<file path="config.mk">
export PLATFORM = ihp-sg13g2
export DESIGN_NAME = logic_op_pipe
export DESIGN_NICKNAME = d
export VERILOG_FILES = /design/src/rtl/logic_op_pipe.sv
export SDC_FILE = /design/constraint.sdc
export NUM_CORES = 1
export LEC_CHECK = 0
export BUFFER_PORTS_ARGS = -buffer_cell sg13g2_buf_2
export CORE_MARGIN = 20
export CORE_UTILIZATION = 55
export DETAILED_ROUTE_END_ITERATION = 7
export MAX_ROUTING_LAYER = Metal4
export PLACE_DENSITY = 0.8
export SLEW_MARGIN = 15
export SYNTH_ARGS = -nofsm -noshare
export SYNTH_HDL_FRONTEND = slang
export SYNTH_SLANG_ARGS = --single-unit
export TNS_END_PERCENT = 1
</file>
<file path="constraint.sdc">
create_clock -name clk -period 1.1 [get_ports clk]
set_input_delay 0.165 -clock clk [delete_from_list [all_inputs] [get_ports clk]]
set_output_delay 0.165 -clock clk [all_outputs]
set_load 0.02 [all_outputs]
</file>
<file path="src/rtl/logic_op_pipe.sv">
// logic_op_pipe: two-stage pipelined bitwise logic unit with valid/ready handshaking and a wrapping completion counter.
// Define LOGIC_PARITY_EN to add the registered z_parity output.
module logic_op_pipe #(
    parameter int WIDTH   = 5,
    parameter int COUNT_W = 8
) (
    input  logic               clk,
    input  logic               rst,
    input  logic               in_valid,
    output logic               in_ready,
    input  logic [WIDTH-1:0]   a,
    input  logic [WIDTH-1:0]   b,
    input  logic [2:0]         op,
    output logic               out_valid,
    input  logic               out_ready,
    output logic [WIDTH-1:0]   z,
`ifdef LOGIC_PARITY_EN
    output logic               z_parity,
`endif
    output logic [COUNT_W-1:0] txn_count
);

    typedef enum logic [2:0] {
        OP_AND  = 3'b000,
        OP_OR   = 3'b001,
        OP_NAND = 3'b010,
        OP_NOR  = 3'b011,
        OP_XOR  = 3'b100,
        OP_XNOR = 3'b101,
        OP_NOTA = 3'b110,
        OP_ANDN = 3'b111
    } opcode_e;

    logic               s1Valid_q, s1Valid_d;
    logic [WIDTH-1:0]   s1A_q, s1A_d;
    logic [WIDTH-1:0]   s1B_q, s1B_d;
    opcode_e            s1Op_q, s1Op_d;
    logic               s2Valid_q, s2Valid_d;
    logic [WIDTH-1:0]   s2Z_q, s2Z_d;
    logic [COUNT_W-1:0] txnCount_q, txnCount_d;
`ifdef LOGIC_PARITY_EN
    logic               s2Parity_q, s2Parity_d;
`endif

    logic             s2Load;
    logic             inFire;
    logic             outFire;
    logic [WIDTH-1:0] result;

    // S2 frees up whenever it is empty or its result is being taken this cycle.
    assign s2Load    = !s2Valid_q || out_ready;
    assign in_ready  = !s1Valid_q || s2Load;
    assign inFire    = in_valid && in_ready;
    assign outFire   = s2Valid_q && out_ready;
    assign out_valid = s2Valid_q;
    assign z         = s2Z_q;
    assign txn_count = txnCount_q;
`ifdef LOGIC_PARITY_EN
    assign z_parity  = s2Parity_q;
`endif

    always_comb begin
        result = '0;
        case (s1Op_q)
            OP_AND:  result = s1A_q & s1B_q;
            OP_OR:   result = s1A_q | s1B_q;
            OP_NAND: result = ~(s1A_q & s1B_q);
            OP_NOR:  result = ~(s1A_q | s1B_q);
            OP_XOR:  result = s1A_q ^ s1B_q;
            OP_XNOR: result = ~(s1A_q ^ s1B_q);
            OP_NOTA: result = ~s1A_q;
            OP_ANDN: result = s1A_q & ~s1B_q;
            default: result = '0;
        endcase
    end

    always_comb begin
        s1Valid_d  = s1Valid_q;
        s1A_d      = s1A_q;
        s1B_d      = s1B_q;
        s1Op_d     = s1Op_q;
        s2Valid_d  = s2Valid_q;
        s2Z_d      = s2Z_q;
        txnCount_d = txnCount_q;
`ifdef LOGIC_PARITY_EN
        s2Parity_d = s2Parity_q;
`endif

        if (inFire) begin
            s1Valid_d = 1'b1;
            s1A_d     = a;
            s1B_d     = b;
            s1Op_d    = opcode_e'(op);
        end else if (s2Load) begin
            s1Valid_d = 1'b0;
        end

        // On a bubble only the valid bit clears; the stale z is harmless while out_valid is low.
        if (s2Load) begin
            s2Valid_d = s1Valid_q;
            if (s1Valid_q) begin
                s2Z_d = result;
`ifdef LOGIC_PARITY_EN
                s2Parity_d = ^result;
`endif
            end
        end

        if (outFire) begin
            txnCount_d = txnCount_q + COUNT_W'(1);
        end
    end

    always_ff @(posedge clk) begin
        if (rst) begin
            s1Valid_q  <= 1'b0;
            s1A_q      <= '0;
            s1B_q      <= '0;
            s1Op_q     <= OP_AND;
            s2Valid_q  <= 1'b0;
            s2Z_q      <= '0;
            txnCount_q <= '0;
`ifdef LOGIC_PARITY_EN
            s2Parity_q <= 1'b0;
`endif
        end else begin
            s1Valid_q  <= s1Valid_d;
            s1A_q      <= s1A_d;
            s1B_q      <= s1B_d;
            s1Op_q     <= s1Op_d;
            s2Valid_q  <= s2Valid_d;
            s2Z_q      <= s2Z_d;
            txnCount_q <= txnCount_d;
`ifdef LOGIC_PARITY_EN
            s2Parity_q <= s2Parity_d;
`endif
        end
    end

endmodule

</file>
==> results_tabular.tex, run 1 <==
\begin{tabular}{lr}
\hline
Metric & Value \\
\hline
\multicolumn{2}{l}{\textbf{Layout}} \\
\quad Filler cells & 257 \\
\quad Multi-input gate area & 1384 um\^{}2 \\
\quad Seq. cell area & 1372 um\^{}2 \\
\quad Utilization after layout & 70.38\% \\
\quad Post-layout nets & 276 \\
\quad Post-route cell area & 3471 um\^{}2 \\
\quad Area growth from synthesis to layout & 19.26\% \\
\quad Diodes inserted & 0 \\
\quad Share of cells above drive strength 1 & 16.34\% \\
\quad Number of cells in the finished layout apart from fillers & 257 \\
\multicolumn{2}{l}{\textbf{Floorplan}} \\
\quad I/O pins & 32 \\
\quad Starting density of the core & 59.01\% \\
\quad Die height & 112.7 um \\
\quad Horizontal extent of the die & 112.7 um \\
\quad Tapcell count & 0 \\
\quad Placement row count & 18 \\
\quad DIE AREA & 12710 um\^{}2 \\
\quad Area inside the core boundary & 4932 um\^{}2 \\
\multicolumn{2}{l}{\textbf{Drt}} \\
\quad Number of DRC violations after detailed routing & 0 \\
\quad Router iterations before antenna repair & 4 \\
\quad Average wire per cell in the routed design & 19.34 um \\
\quad Wire length reported by the detailed router & 4.970 mm \\
\quad DRC marker count from the first detailed-route iteration & 59 \\
\quad Number of vias per cell after detailed routing & 5.490 \\
\quad Total vias in the final route & 1411 \\
\quad Remaining number of nets flagged by the antenna check after routing & 0 \\
\multicolumn{2}{l}{\textbf{Yosys}} \\
\quad Number of warnings issued by yosys & 1 \\
\quad Most area-hungry cell type in the Yosys netlist & dfrbpq\_1 \\
\quad Top flip-flop cell by instance count after synthesis & dfrbpq\_1 \\
\quad Most repeated cell in the gate-level netlist after synthesis & nand2\_1 \\
\quad Top cells by instance count after synthesis & 39 x nand2\_1, 28 x dfrbpq\_1, 21 x a21oi\_1 \\
\quad Synth top area cells & dfrbpq\_1 47\%, nand2\_1 9.7\%, a21oi\_1 6.5\%, o21ai\_1 6.2\%, nor2\_1 3.7\% \\
\quad Fraction of synthesized cell area taken by the top area cell type & 47.14\% \\
\quad Avg Synthesized Cell Area & 15.24 um\^{}2 \\
\quad Distinct cells, synth & 25 \\
\quad Synthesis-stage register bit count & 28 \\
\quad Proportion of synthesized chip area in sequential cells & 47.14\% \\
\quad Post-synthesis instance area & 2910 um\^{}2 \\
\quad Syn Inst Count & 191 \\
\multicolumn{2}{l}{\textbf{Clock tree}} \\
\quad Clock input transition at the sequential cells of the worst setup and hold paths & 0.05 ns \\
\quad Maximum number of buffers from clock root to sink & 2 \\
\quad TritonCTS clock tree & built \\
\quad Clock tree root driver cell & buf\_4 \\
\quad Number of clock sinks & 28 \\
\quad CTS buffer count & 5 \\
\quad Level count of the clock H-tree & 2 \\
\quad Latest clock arrival within the worst-skew pair & 0.20 ns \\
\quad Number of hold buffers added after cts & 0 \\
\quad Post-CTS setup buffer count & 0 \\
\multicolumn{2}{l}{\textbf{Timing}} \\
\quad Final count of negative-setup-slack endpoints & 0 \\
\quad Number of max-fanout violations in the final report & 0 \\
\quad Setup clock skew after layout & 0.002054 ns \\
\quad Tightest Pin Transition & 0.2396 ns \\
\quad Final worst hold slack & 0.1142 ns \\
\quad Fin. Hold Viols & 0 \\
\quad Final sum of negative setup slack & 0 ns \\
\quad RSZ-0062 raised after global routing & no \\
\quad Worst Setup Slack, final & 0.1062 ns \\
\quad Share of the cycle needed by the critical path after routing & 90.34\% \\
\quad Max frequency & 1.006 GHz \\
\quad Fin. max-slew vios & 0 \\
\quad Headroom to the max-slew limit & 90.44\% \\
\quad Minimum period implied by the final worst setup slack & 0.9938 ns \\
\multicolumn{2}{l}{\textbf{Global routing}} \\
\quad Number of global-route vias before repair & 1470 \\
\quad Routing layer with the top usage in global route & Metal2 \\
\quad Metal3 usage in global routing & 8.649\% \\
\quad Initial antenna violation count & 0 \\
\quad Metal4 Resource Use GR & 0\% \\
\quad Global-route track usage on Metal2 & 16.11\% \\
\quad Remaining Overflow, GRT & 0 \\
\quad Maximum number of pins on one net before global-route repair & 9 \\
\quad Overall fraction of global-route tracks in use & 8.295\% \\
\quad Wire length of the first global-routing pass & 8.409 mm \\
\multicolumn{2}{l}{\textbf{Power and ir drop}} \\
\quad Static leakage & 103.8 nW \\
\quad Peak VDD IR & 10.64 mV \\
\quad Total power consumption of the routed design & 2.025 mW \\
\quad Power density over the cells & 583.5 nW/um\^{}2 \\
\multicolumn{2}{l}{\textbf{Critical path}} \\
\quad Depth of the worst register-to-register path & 5 \\
\quad R2r startpoint & s1Op\_q[2] \\
\quad CP max-delay cell & dfrbpq\_1 \\
\quad Worst path top cell family by delay & compound AO/OA/AOI/OAI gates \\
\quad Setup crit end kind & register \\
\quad Maximum net fanout on the critical path & 8 \\
\quad Crit path top cell by count & buf\_1 \\
\quad Worst Path Buf+Inv & 2 \\
\quad Chain of cells forming the critical path & buf\_1, buf\_1, o21ai\_1, a221oi\_1, a22oi\_1 \\
\quad Crit path arrival time & 1.07 ns \\
\quad Critical R2R Capture & z[4] \\
\quad Slack of the worst reg-to-reg path & 0.11 ns \\
\quad Critical Path Max Stage Delay & 0.19 ns \\
\quad Data required time at the worst endpoint & 1.18 ns \\
\quad Critical path startpoint category & register \\
\quad Crit Path Category & reg -> reg \\
\multicolumn{2}{l}{\textbf{Place}} \\
\quad Post-Place Setup Slack & 0.06565 ns \\
\quad Post-detailed-placement cell area & 3395 um\^{}2 \\
\quad Number of placed instances with taps included & 252 \\
\quad Final weighted congestion of routability-driven global placement & 0.6240 \\
\quad HPWL after DPL & 4.037 mm \\
\quad Port Buffers & 31 \\
\multicolumn{2}{l}{\textbf{Hold path}} \\
\quad Hold path startpoint & rst \\
\quad Cell depth of the worst min-delay path & 2 \\
\quad Type of the most critical hold path & in -> reg \\
\quad Sink of the worst hold path & s1B\_q[0] \\
\multicolumn{2}{l}{\textbf{Run}} \\
\quad Number of max-cap violations & 0 \\
\multicolumn{2}{l}{\textbf{Outcome}} \\
\quad Run status & complete, no violations \\
\hline
\end{tabular}
==> cell type report <==
class                   count  share of cell area, %
repair buffers             45                  12.18
multi-input cells         148                  39.88
clock buffers               5                  2.091
tie cells                  28                  5.855
flip-flops and latches     28                  39.52
inverters                   3                 0.4705
==> registers in the layout, summed over array words and instances (netlist names) <==
register and cells:
s1B_q 5, s1A_q 5, s1Valid_q 1, s1Op_q 3, z 5, out_valid 1
txn_count 8
==> worst max path at each step <==
stage | start | cells past startpoint | endpoint | slack (ns)
2_1_floorplan | out_valid | 5 | s1Op_q[2] | 0.02
3_3_place_gp | out_ready | 6 | s1B_q[2] | 0.14
3_5_place_dp | out_ready | 6 | s1B_q[2] | 0.07
4_1_cts | out_valid | 5 | s1B_q[2] | 0.06
5_1_grt | out_valid | 4 | txn_count[5] | 0.008
6_report | s1Op_q[2] | 5 | z[4] | 0.11
==> cells in the final DEF (no fill, tap or decap) <==
master    instances
a21oi_1          21
nand2b_1          1
buf_8             2
and4_1            1
o21ai_1          20
and2_1            1
xnor2_1           3
nor2b_1           7
tiehi            28
nand3_1           2
nand2_1          38
buf_2            31
nor3_2            1
nand2_2           1
nor2_1           15
buf_4             6
xor2_1            6
inv_1             3
nand4_1           3
or2_1             5
nor3_1            1
dfrbpq_1         28
a22oi_1          10
and2_2            1
buf_1            11
a221oi_1          5
nand3b_1          6
==> routing by layer <==
layer	vias up	routed length, um
Metal3	24	2027
Metal1	788	-
Metal4	0	91
Metal5	-	0
Metal2	599	2850
==> cells by family after synthesis <==
logic type,Yosys count,synth area share (%)
and+or+nand+nor,83,23.94
xor gates and xnor gates,9,4.489
other,1,0.2494
DFF,28,47.14
AOI/OAI and AO/OA,56,19.00
buffers and inverters,14,5.175
==> power breakdown <==
part           internal, mW  switching (mW)  total [mW]
Combinational        0.0877           0.109       0.197
Clock                 0.168           0.210       0.378
Sequential             1.42          0.0299        1.45
Total                  1.68           0.349        2.03
==> repair_timing <==
action / 4_1_cts / 5_1_grt
resized for setup: 0 / 1
endpoints found under the hold margin: 0 / 0
setup endpoints to repair: 0 / 8
==> worst reg2reg max path: stages (launching register included) <==
cell	delay, ns
dfrbpq_1	0.19
buf_1	0.13
buf_1	0.18
o21ai_1	0.10
a221oi_1	0.19
a22oi_1	0.09
No activity file was read; power rests on OpenSTA's default activity.
==> inputs of run 2 (changes only) <==
- CTS_BUF_LIST: unset -> sg13g2_buf_8
==> results_tabular.tex, run 2 (synthesis gave the netlist of run 1 again) <==
\begin{tabular}{lr}
\hline
Metric & Value \\
\hline
\multicolumn{2}{l}{\textbf{Layout}} \\
\quad Area growth from synthesis to layout & 20.82\% \\
\quad Share of cells above drive strength 1 & 16.34\% (unchanged) \\
\quad Top library cells by usage in the layout, fill and taps aside & 38 x nand2\_1, 31 x buf\_2, 28 x dfrbpq\_1, 28 x tiehi, 21 x a21oi\_1 \\
\quad Diodes inserted & 0 (unchanged) \\
\quad Post-layout nets & 276 (unchanged) \\
\quad Number of cells in the finished layout apart from fillers & 257 (unchanged) \\
\quad Commonest non-fill, non-tap cell in the layout & nand2\_1 \\
\quad Number of flip-flops under the largest register name & 8 (unchanged) \\
\multicolumn{2}{l}{\textbf{Critical path}} \\
\quad Crit path top cell by count & buf\_1 \\
\quad Crit Path Category & reg -> reg \\
\quad Crit path arrival time & 1.01 ns (-0.06 ns) \\
\quad Setup crit end kind & register \\
\quad Data required time at the worst endpoint & 1.12 ns (-0.06 ns) \\
\quad Worst path top cell family by delay & compound AO/OA/AOI/OAI gates \\
\quad Critical Path Max Stage Delay & 0.19 ns (about the same) \\
\quad Chain of cells forming the critical path & buf\_1, buf\_1, o21ai\_1, a221oi\_1, a22oi\_1 \\
\quad Worst Path Buf+Inv & 2 (unchanged) \\
\quad Critical path startpoint category & register \\
\quad Maximum net fanout on the critical path & 8 (unchanged) \\
\quad CP max-delay cell & a221oi\_1 \\
\multicolumn{2}{l}{\textbf{Timing}} \\
\quad Fin. max-slew vios & 0 (unchanged) \\
\quad Worst Setup Slack, final & 0.1103 ns (+0.004114 ns) \\
\quad Max frequency & 1.010 GHz (+0.42\%) \\
\quad RSZ-0062 raised after global routing & no \\
\quad Fin. Hold Viols & 0 (unchanged) \\
\quad Final sum of negative setup slack & 0 ns (unchanged) \\
\quad Headroom to the max-slew limit & 90.56\% (+0.12 points) \\
\quad Setup clock skew after layout & 0.001012 ns (-0.001042 ns) \\
\quad Tightest Pin Transition & 0.2366 ns (-0.003043 ns) \\
\quad Share of the cycle needed by the critical path after routing & 89.97\% (-0.37 points) \\
\quad Final worst hold slack & 0.1720 ns (+0.05773 ns) \\
\quad Minimum period implied by the final worst setup slack & 0.9897 ns (-0.004114 ns) \\
\quad Number of max-fanout violations in the final report & 0 (unchanged) \\
\quad Final count of negative-setup-slack endpoints & 0 (unchanged) \\
\multicolumn{2}{l}{\textbf{Global routing}} \\
\quad Overall fraction of global-route tracks in use & 8.295\% (unchanged) \\
\quad Maximum number of pins on one net before global-route repair & 9 (unchanged) \\
\quad Remaining Overflow, GRT & 0 (unchanged) \\
\quad Initial antenna violation count & 0 (unchanged) \\
\quad Wire length of the first global-routing pass & 8.395 mm (-0.17\%) \\
\quad Number of global-route vias before repair & 1461 (-0.61\%) \\
\multicolumn{2}{l}{\textbf{Power and ir drop}} \\
\quad Switching part of the total power & 16.51\% (-0.71 points) \\
\quad Peak VDD IR & 7.168 mV (-33\%) \\
\quad Cell Int Power & 1.850 mW (+10\%) \\
\quad Static leakage & 103.2 nW (-0.58\%) \\
\quad Comb pwr share & 8.9\% (-0.8 points) \\
\quad Net switching power & 0.3660 mW (+4.9\%) \\
\quad Power density over the cells & 630.3 nW/um\^{}2 (+8.0\%) \\
\quad Clock group share of total power & 25.3\% (+6.6 points) \\
\quad Total power consumption of the routed design & 2.216 mW (+9.4\%) \\
\quad Portion of total power attributed to sequential cells & 65.8\% (-5.8 points) \\
\multicolumn{2}{l}{\textbf{Floorplan}} \\
\quad Area inside the core boundary & 4932 um\^{}2 (unchanged) \\
\quad Tapcell count & 0 (unchanged) \\
\quad I/O pins & 32 (unchanged) \\
\quad DIE AREA & 12710 um\^{}2 (unchanged) \\
\quad Horizontal extent of the die & 112.7 um (unchanged) \\
\quad Die height & 112.7 um (unchanged) \\
\quad Placement row count & 18 (unchanged) \\
\quad Starting density of the core & 59.01\% (unchanged) \\
\multicolumn{2}{l}{\textbf{Drt}} \\
\quad DRC marker count from the first detailed-route iteration & 55 (-6.8\%) \\
\quad Number of vias per cell after detailed routing & 5.471 (-0.35\%) \\
\quad Total vias in the final route & 1406 (-0.35\%) \\
\quad Router iterations before antenna repair & 4 (unchanged) \\
\quad Remaining number of nets flagged by the antenna check after routing & 0 (unchanged) \\
\quad Wire length reported by the detailed router & 4.962 mm (-0.16\%) \\
\quad Number of DRC violations after detailed routing & 0 (unchanged) \\
\quad Average wire per cell in the routed design & 19.31 um (-0.16\%) \\
\multicolumn{2}{l}{\textbf{Place}} \\
\quad HPWL after DPL & 4.037 mm (unchanged) \\
\quad Number of placed instances with taps included & 252 (unchanged) \\
\quad Post-Place Setup Slack & 0.06565 ns (unchanged) \\
\quad Port Buffers & 31 (unchanged) \\
\quad Final weighted congestion of routability-driven global placement & 0.6240 (unchanged) \\
\multicolumn{2}{l}{\textbf{Clock tree}} \\
\quad Number of hold buffers added after cts & 0 (unchanged) \\
\quad Level count of the clock H-tree & 2 (unchanged) \\
\quad Clock tree root driver cell & buf\_8 \\
\quad TritonCTS clock tree & built \\
\quad Latest clock arrival within the worst-skew pair & 0.14 ns (-0.06 ns) \\
\quad Maximum number of buffers from clock root to sink & 2 (unchanged) \\
\quad Number of clock sinks & 28 (unchanged) \\
\quad CTS buffer count & 5 (unchanged) \\
\quad Clock input transition at the sequential cells of the worst setup and hold paths & 0.03 ns (-0.02 ns) \\
\multicolumn{2}{l}{\textbf{Run}} \\
\quad Number of max-cap violations & 0 (unchanged) \\
\multicolumn{2}{l}{\textbf{Outcome}} \\
\quad Run status & complete, no violations \\
\multicolumn{2}{l}{\textbf{Hold path}} \\
\quad Type of the most critical hold path & in -> reg \\
\hline
\end{tabular}
[run 2: per-layer routing]
metal	wire (um)	global-route usage (%)	vias to the layer above	part of all wire (%)
Metal2	2804	16.04	598	57
Metal1	-	-	789	-
Metal4	64	0	0	1.3
Metal5	0	-	-	0
Metal3	2093	8.707	19	42
[run 2: path summary, 6_finish.rpt]
check	start	cells after the start	slack, ns	to
min reg2reg	z[4]	2	0.32	z[4]
min	rst	2	0.17	s1A_q[0]
max	s1Op_q[2]	5	0.11	z[4]
max reg2reg	s1Op_q[2]	5	0.11	z[4]
[run 2: final cells by class]
type / instances / area [um^2]
clock buffers: 5 / 117.9
fillers: 250 / 1415
inverters: 3 / 16.33
multi-input cells: 148 / 1384
flip-flops and latches: 28 / 1372
tie cells: 28 / 203.2
repair buffers: 45 / 422.8
[run 2: power by group through the flow]
| stage | logic [mW] | clock network [mW] | registers, mW |
|---|---|---|---|
| 2_1_floorplan | 0.130 | 0 | 1.47 |
| 3_3_place_gp | 0.193 | 0 | 1.47 |
| 3_5_place_dp | 0.196 | 0 | 1.47 |
| 4_1_cts | 0.196 | 0.578 | 1.46 |
| 5_1_grt | 0.224 | 0.607 | 1.46 |
| 6_report | 0.197 | 0.562 | 1.46 |
[run 2: metrics by stage]
step / instance area, um^2 / util (%)
2_1_floorplan: 3106 / -
3_3_place_gp: 3395 / 68.84
3_5_place_dp: 3395 / 68.84
4_1_cts: 3513 / 71.23
5_1_grt: 3516 / 71.30
6_report: 3516 / 71.30
[run 2: worst reg2reg max path, stage by stage (launching register included)]
cell      delay, ns
dfrbpq_1       0.18
buf_1          0.12
buf_1          0.18
o21ai_1        0.10
a221oi_1       0.19
a22oi_1        0.09
[run 2: what timing repair did]
| action | 4_1_cts | 5_1_grt |
|---|---|---|
| setup endpoints to repair | 0 | 6 |
| resized for setup | 0 | 1 |
| endpoints found under the hold margin | 0 | 0 |
| setup buffers | 0 | 0 |
==> inputs of run 3 (changes only) <==
==> constraint.sdc (replaced) <==
create_clock -name clk -period 1.1 [get_ports clk]
set_input_delay 0.055 -clock clk [delete_from_list [all_inputs] [get_ports clk]]
set_output_delay 0.055 -clock clk [all_outputs]
set_load 0.02 [all_outputs]
==> results_tabular.tex, run 3 (synthesis gave the netlist of run 1 again) <==
\begin{tabular}{lr}
\hline
Metric & Value \\
\hline
\multicolumn{2}{l}{\textbf{Place}} \\
\quad Post-detailed-placement cell area & 3382 um\^{}2 (-0.37\%) \\
\quad HPWL after DPL & 4.165 mm (+3.2\%) \\
\quad Number of placed instances with taps included & 253 (+0.40\%) \\
\quad Post-Place Setup Slack & 0.08442 ns (+0.01877 ns) \\
\quad Final weighted congestion of routability-driven global placement & 0.6249 (+0.14\%) \\
\quad Port Buffers & 31 (unchanged) \\
\multicolumn{2}{l}{\textbf{Layout}} \\
\quad Number of cells in the finished layout apart from fillers & 259 (+0.78\%) \\
\quad Area growth from synthesis to layout & 20.64\% \\
\quad Commonest non-fill, non-tap cell in the layout & nand2\_1 \\
\quad Diodes inserted & 0 (unchanged) \\
\quad Post-route cell area & 3511 um\^{}2 (-0.15\%) \\
\quad Post-layout nets & 278 (+0.72\%) \\
\quad Share of cells above drive strength 1 & 16.22\% (-0.13 points) \\
\quad Utilization after layout & 71.19\% (-0.11 points) \\
\quad Top library cells by usage in the layout, fill and taps aside & 38 x nand2\_1, 33 x buf\_2, 28 x dfrbpq\_1, 28 x tiehi, 21 x a21oi\_1 \\
\quad Number of flip-flops under the largest register name & 8 (unchanged) \\
\multicolumn{2}{l}{\textbf{Critical path}} \\
\quad Crit path arrival time & 1.02 ns (about the same) \\
\quad Data required time at the worst endpoint & 1.11 ns (about the same) \\
\quad Critical path startpoint category & register \\
\quad Crit Path Category & reg -> reg \\
\quad Maximum net fanout on the critical path & 8 (unchanged) \\
\quad Setup crit end kind & register \\
\multicolumn{2}{l}{\textbf{Clock tree}} \\
\quad Level count of the clock H-tree & 2 (unchanged) \\
\quad Latest clock arrival within the worst-skew pair & 0.14 ns (about the same) \\
\quad Clock input transition at the sequential cells of the worst setup and hold paths & 0.03 ns (about the same) \\
\quad Clock tree root driver cell & buf\_8 \\
\quad Maximum number of buffers from clock root to sink & 2 (unchanged) \\
\quad TritonCTS clock tree & built \\
\quad CTS buffer count & 5 (unchanged) \\
\quad Number of clock sinks & 28 (unchanged) \\
\multicolumn{2}{l}{\textbf{Power and ir drop}} \\
\quad Static leakage & 103.1 nW (about the same) \\
\quad Power density over the cells & 631.8 nW/um\^{}2 (+0.22\%) \\
\quad Peak VDD IR & 5.186 mV (-28\%) \\
\multicolumn{2}{l}{\textbf{Drt}} \\
\quad Number of DRC violations after detailed routing & 0 (unchanged) \\
\quad Wire length reported by the detailed router & 5.255 mm (+5.9\%) \\
\quad Total vias in the final route & 1461 (+3.9\%) \\
\quad Number of vias per cell after detailed routing & 5.641 (+3.1\%) \\
\quad DRC marker count from the first detailed-route iteration & 96 (+75\%) \\
\quad Average wire per cell in the routed design & 20.29 um (+5.1\%) \\
\quad Remaining number of nets flagged by the antenna check after routing & 0 (unchanged) \\
\quad Router iterations before antenna repair & 4 (unchanged) \\
\multicolumn{2}{l}{\textbf{Timing}} \\
\quad Minimum period implied by the final worst setup slack & 1.004 ns (+0.01445 ns) \\
\quad RSZ-0062 raised after global routing & no \\
\quad Headroom to the max-slew limit & 90.53\% (about the same) \\
\quad Final sum of negative setup slack & 0 ns (unchanged) \\
\quad Number of max-fanout violations in the final report & 0 (unchanged) \\
\quad Worst Setup Slack, final & 0.09589 ns (-0.01445 ns) \\
\quad Tightest Pin Transition & 0.2374 ns (+0.0007799 ns) \\
\quad Setup clock skew after layout & 0.0008786 ns (-0.0001336 ns) \\
\quad Final count of negative-setup-slack endpoints & 0 (unchanged) \\
\quad Fin. Hold Viols & 0 (unchanged) \\
\quad Fin. max-slew vios & 0 (unchanged) \\
\quad Share of the cycle needed by the critical path after routing & 91.28\% (+1.3 points) \\
\quad Max frequency & 0.9959 GHz (-1.4\%) \\
\multicolumn{2}{l}{\textbf{Floorplan}} \\
\quad Tapcell count & 0 (unchanged) \\
\quad Horizontal extent of the die & 112.7 um (unchanged) \\
\quad DIE AREA & 12710 um\^{}2 (unchanged) \\
\quad Area inside the core boundary & 4932 um\^{}2 (unchanged) \\
\quad Die height & 112.7 um (unchanged) \\
\quad Starting density of the core & 59.01\% (unchanged) \\
\quad I/O pins & 32 (unchanged) \\
\quad Placement row count & 18 (unchanged) \\
\multicolumn{2}{l}{\textbf{Hold path}} \\
\quad Type of the most critical hold path & in -> reg \\
\multicolumn{2}{l}{\textbf{Global routing}} \\
\quad Maximum number of pins on one net before global-route repair & 9 (unchanged) \\
\quad Initial antenna violation count & 0 (unchanged) \\
\quad Wire length of the first global-routing pass & 8.661 mm (+3.2\%) \\
\quad Number of global-route vias before repair & 1420 (-2.8\%) \\
\quad Remaining Overflow, GRT & 0 (unchanged) \\
\quad Overall fraction of global-route tracks in use & 8.618\% (+0.32 points) \\
\multicolumn{2}{l}{\textbf{Run}} \\
\quad Number of max-cap violations & 0 (unchanged) \\
\multicolumn{2}{l}{\textbf{Outcome}} \\
\quad Run status & complete, no violations \\
\hline
\end{tabular}
[run 3: path summary, 6_finish.rpt]
check	start	to	slack, ns	cells past startpoint
min	rst	s1B_q[0]	0.07	2
max reg2reg	out_valid	z[2]	0.1	5
min reg2reg	z[0]	z[0]	0.32	2
max	out_valid	z[2]	0.1	5
[run 3: layout make-up]
type | instances | area (um^2)
Fill cell | 248 | 1421
Multi-Input combinational cell | 148 | 1384
Sequential cell | 28 | 1372
Timing Repair Buffer | 47 | 417.3
Tie cell | 28 | 203.2
Clock buffer | 5 | 117.9
Inverter | 3 | 16.33
[run 3: stage by stage]
stage | hold WS (ns) | power (mW)
finish | 0.07419 | 2.218
global route | 0.07712 | 2.303
CTS | 0.07168 | 2.231
detailed placement | 0.2270 | 1.663
global placement | 0.2231 | 1.658
floorplan | 0.1576 | 1.599
[run 3: timing repair]
action | in CTS | in global routing
hold buffers | 0 | 0
setup buffers | 0 | 1
endpoints found under the setup margin | 0 | 7
resized for setup | 0 | 1
[run 3: worst max-delay path, cell delays in order (launching register included)]
cell      delay [ns]
dfrbpq_1        0.26
nand2b_1        0.11
a21oi_1         0.18
buf_2           0.17
a22oi_1         0.09
a22oi_1         0.07
[run 3: per-layer routing]
layer   wire [um]  vias to the layer above  global-route usage [%]
Metal3       2199                       29                   8.678
Metal4         98                        0                       0
Metal2       2957                      637                   17.15
Metal1          -                      795                       -
Metal5          0                        -                       -
[run 3: power by group]
group	total [mW]	internal, mW	switching, mW
Combinational	0.198	0.0842	0.114
Clock	0.563	0.336	0.227
Sequential	1.46	1.43	0.0298
